## config.mk

```make
export PLATFORM = asap7
export DESIGN_NAME = unsigned_16by8_seq_div
export DESIGN_NICKNAME = d
export VERILOG_FILES = /design/src/rtl/unsigned_16by8_seq_div.sv
export SDC_FILE = /design/constraint.sdc
export NUM_CORES = 1
export LEC_CHECK = 0
export BUFFER_PORTS_ARGS = -buffer_cell BUFx2_ASAP7_75t_R
export CORE_MARGIN = 3
export CORE_UTILIZATION = 50
export CORNER = BC
export DETAILED_ROUTE_END_ITERATION = 10
export GPL_TIMING_DRIVEN = 1
export PLACE_DENSITY = 0.76
export SYNTH_ARGS = -nofsm -noshare
export SYNTH_HDL_FRONTEND = slang
export SYNTH_SLANG_ARGS = --single-unit
```

## constraint.sdc

```tcl
# times in ps, capacitances in fF
create_clock -name clk -period 620 [get_ports clk]
set_input_delay 31 -clock clk [delete_from_list [all_inputs] [get_ports clk]]
set_output_delay 31 -clock clk [all_outputs]
set_load 5 [all_outputs]
```

## src/rtl/unsigned_16by8_seq_div.sv

```systemverilog
// Sequential restoring divider: 2N-bit dividend / N-bit divisor, one quotient bit per cycle.
// Build option UDIV_SATURATE_EN: error results report an all-ones quotient instead of zero.
module unsigned_16by8_seq_div #(
  parameter int N = 8
) (
  input  logic           clk,
  input  logic           rst,
  input  logic           in_valid,
  output logic           in_ready,
  input  logic [2*N-1:0] dividend,
  input  logic [N-1:0]   divisor,
  output logic           out_valid,
  input  logic           out_ready,
  output logic [N-1:0]   quotient,
  output logic [N-1:0]   remainder,
  output logic           div_zero,
  output logic           overflow,
  output logic [1:0]     dbg_state
);

  localparam int CW = $clog2(N);
  localparam logic [1:0] S_IDLE = 2'd0;
  localparam logic [1:0] S_CALC = 2'd1;
  localparam logic [1:0] S_DONE = 2'd2;

`ifdef UDIV_SATURATE_EN
  localparam logic [N-1:0] ERR_Q = {N{1'b1}};
`else
  localparam logic [N-1:0] ERR_Q = '0;
`endif

  // Handshakes: a transfer happens on a rising edge where valid && ready are both high;
  // the producer holds its payload stable while valid is high and ready is low.
  logic [1:0]    state_q, state_d;
  logic [N-1:0]  rem_q, rem_d;
  logic [N-1:0]  lo_q, lo_d;
  logic [N-1:0]  dvs_q, dvs_d;
  logic [N-1:0]  qacc_q, qacc_d;
  logic [CW-1:0] cnt_q, cnt_d;
  logic [N-1:0]  q_out_q, q_out_d;
  logic [N-1:0]  r_out_q, r_out_d;
  logic          dz_q, dz_d;
  logic          ov_q, ov_d;

  logic [N:0]    trial;
  logic          trial_ge;
  logic [N-1:0]  rem_next;

  // Restoring step: the partial remainder stays below the divisor, so T - divisor fits in N bits.
  always_comb begin
    trial    = {rem_q, lo_q[N-1]};
    trial_ge = (trial >= {1'b0, dvs_q});
    rem_next = trial_ge ? (trial[N-1:0] - dvs_q) : trial[N-1:0];
  end

  always_comb begin
    state_d = state_q;
    rem_d   = rem_q;
    lo_d    = lo_q;
    dvs_d   = dvs_q;
    qacc_d  = qacc_q;
    cnt_d   = cnt_q;
    q_out_d = q_out_q;
    r_out_d = r_out_q;
    dz_d    = dz_q;
    ov_d    = ov_q;
    case (state_q)
      S_IDLE: begin
        if (in_valid) begin
          if (divisor == '0) begin
            dz_d    = 1'b1;
            ov_d    = 1'b0;
            q_out_d = ERR_Q;
            r_out_d = '0;
            state_d = S_DONE;
          end else if (dividend[2*N-1:N] >= divisor) begin
            dz_d    = 1'b0;
            ov_d    = 1'b1;
            q_out_d = ERR_Q;
            r_out_d = '0;
            state_d = S_DONE;
          end else begin
            rem_d   = dividend[2*N-1:N];
            lo_d    = dividend[N-1:0];
            dvs_d   = divisor;
            qacc_d  = '0;
            cnt_d   = CW'(N - 1);
            state_d = S_CALC;
          end
        end
      end
      S_CALC: begin
        rem_d  = rem_next;
        lo_d   = lo_q << 1;
        qacc_d = {qacc_q[N-2:0], trial_ge};
        cnt_d  = cnt_q - CW'(1);
        if (cnt_q == '0) begin
          q_out_d = {qacc_q[N-2:0], trial_ge};
          r_out_d = rem_next;
          dz_d    = 1'b0;
          ov_d    = 1'b0;
          state_d = S_DONE;
        end
      end
      S_DONE: begin
        if (out_ready) state_d = S_IDLE;
      end
      default: state_d = S_IDLE;
    endcase
  end

  always_ff @(posedge clk) begin
    if (rst) begin
      state_q <= S_IDLE;
      rem_q   <= '0;
      lo_q    <= '0;
      dvs_q   <= '0;
      qacc_q  <= '0;
      cnt_q   <= '0;
      q_out_q <= '0;
      r_out_q <= '0;
      dz_q    <= 1'b0;
      ov_q    <= 1'b0;
    end else begin
      state_q <= state_d;
      rem_q   <= rem_d;
      lo_q    <= lo_d;
      dvs_q   <= dvs_d;
      qacc_q  <= qacc_d;
      cnt_q   <= cnt_d;
      q_out_q <= q_out_d;
      r_out_q <= r_out_d;
      dz_q    <= dz_d;
      ov_q    <= ov_d;
    end
  end

  assign in_ready  = (state_q == S_IDLE);
  assign out_valid = (state_q == S_DONE);
  assign quotient  = q_out_q;
  assign remainder = r_out_q;
  assign div_zero  = dz_q;
  assign overflow  = ov_q;
  assign dbg_state = state_q;

endmodule

```

### Yosys cells after proc, flatten, opt, wreduce, memory -nomap -nowiden

Cells that the tools add are included.

| operators by class | value |
|---|---|
| magnitude comparators | 2 |
| mux-type cells | 39 |
| eq/ne operators | 8 |
| reductions and logical operators | 8 |
| bitwise gates (word level) | 2 |
| add/subtract/negate cells | 2 |

Operators with widths:

| cell | number |
|---|---|
| 8-bit two-way mux | 12 |
| 8-bit one-hot mux with 2 select lines | 4 |
| 7-bit two-way mux | 3 |
| 7-bit one-hot mux with 2 select lines | 1 |
| 4-bit AND reduction | 3 |
| 2-bit two-way mux | 5 |
| 9-bit by 8-bit greater-or-equal comparator with 1-bit output | 1 |
| 3-bit two-way mux | 3 |
| 8-bit greater-or-equal comparator | 1 |
| 8-bit zero test | 1 |
| 2-bit inequality test, second input constant | 4 |
| 8-bit subtractor | 1 |
| 1-bit two-way mux | 7 |
| 2-bit one-hot mux with 3 select lines | 1 |
| 3-bit one-hot mux with 2 select lines | 1 |
| 1-bit one-hot mux with 2 select lines | 2 |
| 3-bit zero test | 1 |
| 3-bit by 1-bit inequality test with 1-bit output, second input constant | 1 |
| 3-bit AND reduction | 1 |
| 3-bit by 1-bit subtractor with 3-bit output, second input constant | 1 |
| 2-bit by 1-bit == test with 1-bit output, second input constant | 1 |
| 2-bit == test, second input constant | 1 |
| 2-bit zero test | 1 |
| 2-bit by 1-bit inequality test with 1-bit output, second input constant | 1 |
| other kinds (2) | 3 |

| word-level totals | value |
|---|---|
| bits of input ports | 28 |
| output and inout port bits | 22 |
| flip-flop bits (word level) | 54 |
| word-level logic and storage cells | 71 |

### Longest topological paths before layout

Gate-level depths: netlist (run 1).

| depth | value |
|---|---|
| depth after elaboration | 5 |
| gate-level depth with buffers | 10 |
| gate-level depth less buffers | 10 |

### Worst setup path after synthesis (run 1)

No wires, ideal clock.

| path | value |
|---|---|
| path kind | register to register |
| start | reg lo_q[7] |
| end | reg rem_q[4] |
| buffers on the path | 0 |
| required time | 609.9 ps |
| arrival time | 236.4 ps |
| slack | 373.5 ps |
| clock period less this slack | 246.5 ps |
| setup time | 10.1 ps |
| cell stages (with the launch flop) | 10 |
| path through | DFFHQNx1 AND2x2 FAx1 NOR2x1 AO21x1 AO21x1 AO32x1 OA211x2 AO21x1 OA211x2 |

| on the way | value |
|---|---|
| longest elaborated chain between the ends | 3 |
| elaborated cells on any way between the ends | 4 |
| those cells by class | 1 x add/sub; 1 x order compare; 2 x mux |

Ends and longest elaborated chain:

| element | line | RTL |
|---|---|---|
| from (decl) | 36 | `logic [N-1:0] lo_q, lo_d;` |
| from (signal assigned) | 127 | `lo_q <= lo_d;` |
| 8-bit subtractor / 9-bit by 8-bit greater-or-equal comparator with 1-bit output (equally long branches) | 53, 52 |  |
| 8-bit two-way mux (*) | 53 | `rem_next = trial_ge ? (trial[N-1:0] - dvs_q) : trial[N-1:0];` |
| 8-bit one-hot mux with 2 select lines (*) | 67 | `case (state_q)` |
| to (signal assigned) | 126 | `rem_q <= rem_d;` |
| to (decl) | 35 | `logic [N-1:0] rem_q, rem_d;` |

Mark *: on every way between the ends. The rest lies on a longest branch, timed or not.
A chain may end at the register's enable or synchronous reset.

### Worst setup path in the final report (run 1)

| path | value |
|---|---|
| start | reg state_q[0], in the netlist dbg_state[0] |
| end | reg lo_q[6] |

| on the way | value |
|---|---|
| longest elaborated chain between the ends | 3 |
| elaborated cells on any way between the ends | 8 |
| those cells by class | 4 x eq/ne; 1 x mux; 3 x reduce/logical |

Ends and longest elaborated chain:

| element | line | RTL |
|---|---|---|
| from (decl) | 34 | `logic [1:0] state_q, state_d;` |
| from (signal assigned) | 125 | `state_q <= state_d;` |
| 2-bit zero test / 2-bit by 1-bit == test with 1-bit output (equally long branches) | 67 |  |
| 2-bit inequality test (no line) / 2-bit nonzero test (equally long branches) | n/a |  |
| 4-bit AND reduction (no line) | n/a |  |

Several ways; a longest one is shown, not always the timed one.

==> results of run 1 <==
-- kinds of logic after synthesis --
family / Yosys count / synth area share [%]
flops: 54 / 31.8
compound gates: 143 / 35.6
xor+xnor: 14 / 4.56
fa+ha+maj: 4 / 1.21
simple gates: 96 / 18.2
buf+inv: 73 / 8.70
-- final cells by class --
| type | instances | area (um2) |
|---|---|---|
| Sequential cell | 54 | 15.7 |
| Inverter | 45 | 1.97 |
| Timing Repair Buffer | 49 | 3.57 |
| Fill cell | 485 | 39.6 |
| Clock inverter | 1 | 0.0729 |
| Clock buffer | 7 | 0.875 |
| Tap cell | 70 | 2.04 |
| Multi-Input combinational cell | 257 | 29.5 |
-- registers in the layout, summed over array words and instances, names as in the netlist --
register   flops
cnt_q          3
dbg_state      2
div_zero       1
dvs_q          8
lo_q           8
overflow       1
qacc_q         7
quotient       8
rem_q          8
remainder      8
-- power by group through the flow --
stage                     clock network, mW  logic [mW]  registers [mW]
after floorplan                           0       0.233           0.183
after global placement                    0       0.248           0.192
after detailed placement                  0       0.249           0.192
after CTS                            0.0797       0.250           0.187
after global routing                 0.0832       0.261           0.189
final                                0.0797       0.251           0.187
-- synth_stat cells, types with 7 or more instances --
master,number
XNOR2x2,9
AOI211x1,16
INVx1,45
AND3x1,15
OA211x2,41
NOR2x1,10
AND2x2,15
OAI21x1,9
NAND2x1,23
OR3x1,19
AO21x1,20
AO22x1,8
AOI21x1,7
BUFx2,19
OA21x2,23
DFFHQNx1,54
-- per-stage QoR --
step                      setup slack, ps  std cells  instance area (um2)
final                                 272        483                 53.8
after global routing                  260        483                 53.8
after CTS                             283        483                 53.8
after detailed placement              288        475                 52.9
after global placement                294        475                 52.9
after floorplan                       374        384                 49.6
-- worst min-delay path, cell delays in order --
cell and delay, ps:
BUFx2 11, AND3x1 10, OA21x2 15
-- per-layer routing --
layer | routed length, um | share of wire [%]
M2 | 430 | 37
M3 | 489 | 42
M4 | 184 | 16
M5 | 51 | 4.4
M6 | 0 | 0
M7 | 0 | 0
-- layout by cell type, fill, tap and decap left out, types with 9 or more instances in the layout --
| cell | count |
|---|---|
| DFFHQNx1 | 54 |
| XNOR2x2 | 9 |
| BUFx2 | 55 |
| OAI21x1 | 9 |
| NAND2x1 | 23 |
| INVx1 | 45 |
| AOI211x1 | 16 |
| OA21x2 | 23 |
| AO21x1 | 20 |
| AND2x2 | 15 |
| NOR2x1 | 10 |
| OA211x2 | 41 |
| OR3x1 | 19 |
| AND3x1 | 15 |
-- how the worst max path moves through the flow --
stage                            start        to  cells past startpoint
after floorplan                lo_q[7]  rem_q[4]                      9
after global placement    dbg_state[0]  cnt_q[1]                      5
after detailed placement  dbg_state[0]  cnt_q[1]                      5
after CTS                 dbg_state[0]   lo_q[2]                      5
after global routing      dbg_state[0]   lo_q[6]                      5
final                     dbg_state[0]   lo_q[6]                      5
==> summary.md, run 1 <==
| Metric | Value |
|---|---|
| Top Family by Delay on Critical Path | compound AO/OA/AOI/OAI gates |
| I/O pin cnt | 50 |
| Critical Path Source Type | flop |
| HP Class | in -> reg |
| FF-to-FF path depth | 5 |
| Sw Ratio | 39.1% |
| Cell variety after synth | 42 |
| Clock-pin slew of the registers on the worst-case setup and hold paths | between 30 and 40 ps |
| Slew Limit Headroom | 51.7% |
| Clock power share | approximately 15% |
| Critical path cell sequence | INVx1 -> NAND2x2 -> OAI21x1 -> OA211x2 -> AOI211x1 |
| HPWL after DPL | 862 um |
| Routing usage on M2 | 12.0% |
| Routed wire length per instance | 2.39 um |
| Core Area | 93.4 um2 |
| Vias | between 3k and 4k |
| CTS Hold Buffers Added | 0 |
| Seq pwr share | 36.2% |
| GPL Wtd Cong | slightly below 0.6 |
| Synthesized netlist net count | 413 |
| FF-to-FF setup slack | 272 ps |
| Die height | roughly 16 um |
| Crit path kind | reg -> reg |
| Synthesized area per cell | 0.129 um2 |
| Max clock buf depth | 2 |
| Die footprint | roughly 250 um2 |
| Worst-path fanout max | 46 |
| Max Cap Viol | 0 |
| Slowest stage cell, crit path | OAI21x1 |
| H-Tree Depth | 2 |
| TritonCTS Buffers | 5 |
| Combinational share of power | 48.5% |
| GR Util M3 | 9.12% |
| P_int | 0.315 mW |
| Gr ovfl total | 0 |
| Worst Min Path Start | dividend[0] |
| Pwr Density | 9630 mW/mm2 |
| Worst path max stage delay | around 83 ps |
| Yosys reg bits | 54 |
| Vias/cell | 7.73 |
| Worst Hold Path Cells | 3 |
| Static leakage | 31.5 nW |
| Final Skew | 4.55 ps |
| Slew of the pin with the lowest slew margin | between 150 and 200 ps |
| Total Power | 0.518 mW |
| Gr usage total | 5.32% |
| Max rail drop VDD | 3.09 mV |
| Post-route ant nets | 0 |
| CTS root buf | BUFx2 |
| Worst EP arrival | 381 ps |
| Yosys Warn Count | 1 |
| First-pass GRT wire length | between 1500 and 2000 um |
| NetSw | 0.203 mW |
| Row cnt | 35 |
| Cells after Synth | 384 |
| Drt first pass iters | 4 |
| Final wirelength | ~1200 um |
| Worst setup EP type | flop |
| DRC viols | 0 |
| Initial core utilization | between 50% and 60% |
| Final hold violations | 0 |
| RSZ-0062 raised after global routing | false |
| Hold Slack | 8.52 ps |
| Vias in the first global route | 3311 |
| Area share of the largest cell type after synthesis | a little under a third |
| Gr busiest metal | M2 |
| Main area contributors after synthesis | DFFHQNx1 (32%), OA211x2 (9.6%), AOI211x1 (5.6%) |
| Post-route setup TNS | 0 ps |
| Die X | around 16 um |
| M4 usage | 3.27% |
| Postcts setup bufs | 0 |
| Most common flop cell mapped by yosys | DFFHQNx1 |
| Fraction of final layout cells sized beyond drive strength 1 | approximately two fifths |
| Hold Path End | lo_q[0] |
| Start of the worst register-to-register path | dbg_state[0] |
| Port bufs | 49 |
| Reg-to-reg endpoint | lo_q[6] |
| Final Max Slew Viols | 0 |
| Area Growth Syn to Fin | 8.50% |
| Setup violators final | 0 |
| Status | finished, final reports clean |
| CP Data Required Time | 653 ps |
| Post-CTS Resized | 0 |
| Largest net degree at the start of global routing | 47 |
| Post-synth ARST share | 0% |
| Iter 0 DRT Violations | 86 |
| Largest area contributor in the netlist | DFFHQNx1 |
| # diodes | 0 |
| Post-route minimum period | between 300 and 400 ps |
| Clk sinks | 54 |
| Max Freq | 2870 MHz |
| Period utilization | 56.2% |
| Mapped Area | 49.6 um2 |
| Worst-Skew Late Latency | around 45 ps |
| Seq/Total Area, Yosys | 31.8% |
| Buf/Inv on CP | 1 |
| Net count reported at finish | 441 |
| CTS tree | done |
| Post-Route Utilization | 57.6% |
Note: power is estimated with default switching activity, not from simulation.
==> inputs of run 2 (changes only) <==
==> constraint.sdc (replaced) <==
# times in ps, capacitances in fF
create_clock -name clk -period 360 [get_ports clk]
set_input_delay 18 -clock clk [delete_from_list [all_inputs] [get_ports clk]]
set_output_delay 18 -clock clk [all_outputs]
set_load 5 [all_outputs]
==> run 2 against run 1 <==
Routed wire length up 2.0%. Clock skew up 0.11 ps. Clock power up 73%. Via count down 0.72%. Sequential power up 73%. Power up 73%. Critical path depth up 2. First-iteration DRC count up 8.1%. Largest cell class unchanged. Largest power group unchanged.
==> summary.md, run 2 (synthesis gave the netlist of run 1 again) <==
| Metric | Value |
|---|---|
| CTS tree | done |
| Critical Path Source Type | flop |
| Vias in the first global route | roughly 3.4k |
| Status | finished, final reports clean |
| Last element of the critical path | remainder[5] |
| Worst-path fanout max | 17 |
| Core Area | 93.4 um2 |
| Top Layer Used | M5 |
| Routed wire length per instance | 2.41 um |
| Static leakage | 31.8 nW |
| Critical Path Start | dbg_state[0] |
| FF-to-FF setup slack | approximately 80 ps |
| Net count reported at finish | 446 |
| Gr usage total | 5.47% |
| Placement Cell Area | 53.1 um2 |
| CTS root buf | BUFx2 |
| Post-CTS Resized | 0 |
| Reg-to-reg endpoint | remainder[5] |
| Commonest cells after routing, fill and taps aside | BUFx2 (57), DFFHQNx1 (54), INVx1 (45), OA211x2 (41) |
| Slew of the pin with the lowest slew margin | between 100 and 150 ps |
| Max clock buf depth | 2 |
| Routed length on M4 | 176 um |
| Max Freq | 3580 MHz |
| DRT M2 WL | 439 um |
| CTS Hold Buffers Added | 2 |
| Post-route ant nets | 0 |
| Row cnt | 35 |
| I/O pin cnt | 50 |
| Die height | 16.0 um |
| HPWL after DPL | slightly below 900 um |
| Gr ovfl total | 0 |
| HP Class | in -> reg |
| Max rail drop VDD | 4.37 mV |
| Post-route minimum period | around 280 ps |
| # diodes | 0 |
| Post-route setup TNS | 0 ps |
| Sw Ratio | between 30% and 40% |
| Pwr Density | 16500 mW/mm2 |
| Setup violators final | 0 |
| Die footprint | 255 um2 |
| Final Max Slew Viols | 0 |
| Clk sinks | 54 |
| Die X | 16.0 um |
| Vias/cell | 7.60 |
| Area Growth Syn to Fin | 9.32% |
| Period utilization | 77.7% |
| First-pass GRT wire length | 1790 um |
| CP Data Required Time | around 400 ps |
| RSZ-0062 raised after global routing | false |
| Iter 0 DRT Violations | 93 |
| Final Skew | 4.66 ps |
| Most common cell after layout, fill and taps aside | BUFx2 |
| Largest net degree at the start of global routing | 42 |
| P_int | 0.543 mW |
| Fraction of final layout cells sized beyond drive strength 1 | 40.2% |
| Final wirelength | 1180 um |
| FF-to-FF path depth | 7 |
| Drt first pass iters | 4 |
| H-Tree Depth | 2 |
| NetSw | between 0.3 and 0.4 mW |
| Combinational share of power | 48.5% |
| Initial core utilization | 53.1% |
| Seq pwr share | 36.1% |
| Vias | roughly 3.7k |
| Worst EP arrival | 312 ps |
| Slew Limit Headroom | 58.0% |
| GPL Wtd Cong | 0.596 |
| Crit path kind | reg -> reg |
| DRC viols | 0 |
| Postcts setup bufs | 0 |
| Final Cell Area | 54.2 um2 |
| Final hold violations | 0 |
| Port bufs | 49 |
| DR WL M3 | between 500 and 600 um |
| TritonCTS Buffers | 5 |
| Worst setup EP type | flop |
| Clock power share | 15.4% |
| Start of the worst register-to-register path | dbg_state[0] |
| Max Cap Viol | 0 |
| Worst-Skew Late Latency | 45 ps |
| Clock-pin slew of the registers on the worst-case setup and hold paths | 36 ps |
## run 2: power groups by stage
stage | clock, mW | combinational, mW | sequential (mW)
after floorplan | 0 | 0.402 | 0.316
after global placement | 0 | 0.427 | 0.331
after detailed placement | 0 | 0.430 | 0.331
after CTS | 0.137 | 0.432 | 0.322
after global routing | 0.142 | 0.451 | 0.325
final | 0.138 | 0.434 | 0.323
## run 2: how the worst min path moves through the flow
stage,from,slack [ps],cells past startpoint,end
4_1_cts,dividend[15],0.6,3,rem_q[7]
3_5_place_dp,lo_q[4],39,1,lo_q[4]
6_report,dividend[15],1,3,rem_q[7]
3_3_place_gp,qacc_q[6],39,1,qacc_q[6]
5_1_grt,dividend[5],0.6,4,lo_q[5]
2_1_floorplan,dividend[14],32,2,rem_q[6]
## run 2: layer usage
layer	vias to the layer above	GRT usage, %
M7	-	0
M6	0	0
M5	0	1.53
M4	35	3.16
M3	248	9.68
M2	1988	12.4
M1	1437	-
## run 2: cell type report
type                    instances  area (um2)
well taps                      70        2.04
clock buffers                   7       0.875
multi-input cells             257        29.5
flip-flops and latches         54        15.7
fillers                       482        39.2
inverters                      45        1.97
repair buffers                 54        3.98
clock inverters                 1      0.0729
## run 2: metrics by stage
step	total power [mW]	utilization [%]	hold slack [ps]	cells	worst slack (ps)
2_1_floorplan	0.717	-	31.6	384	114
3_5_place_dp	0.761	56.9	39.3	478	91.6
5_1_grt	0.918	58.0	0.612	488	73.0
3_3_place_gp	0.758	56.9	39.4	478	91.9
6_report	0.894	58.0	0.966	488	80.3
4_1_cts	0.891	58.0	0.637	488	84.0
## run 2: worst max-delay path: stages (launching register included)
cell      delay [ps]
DFFHQNx1          57
INVx1             48
NAND2x2           21
AO21x1            22
OA211x2           29
OA21x2            34
OA211x2           43
AOI211x1          11
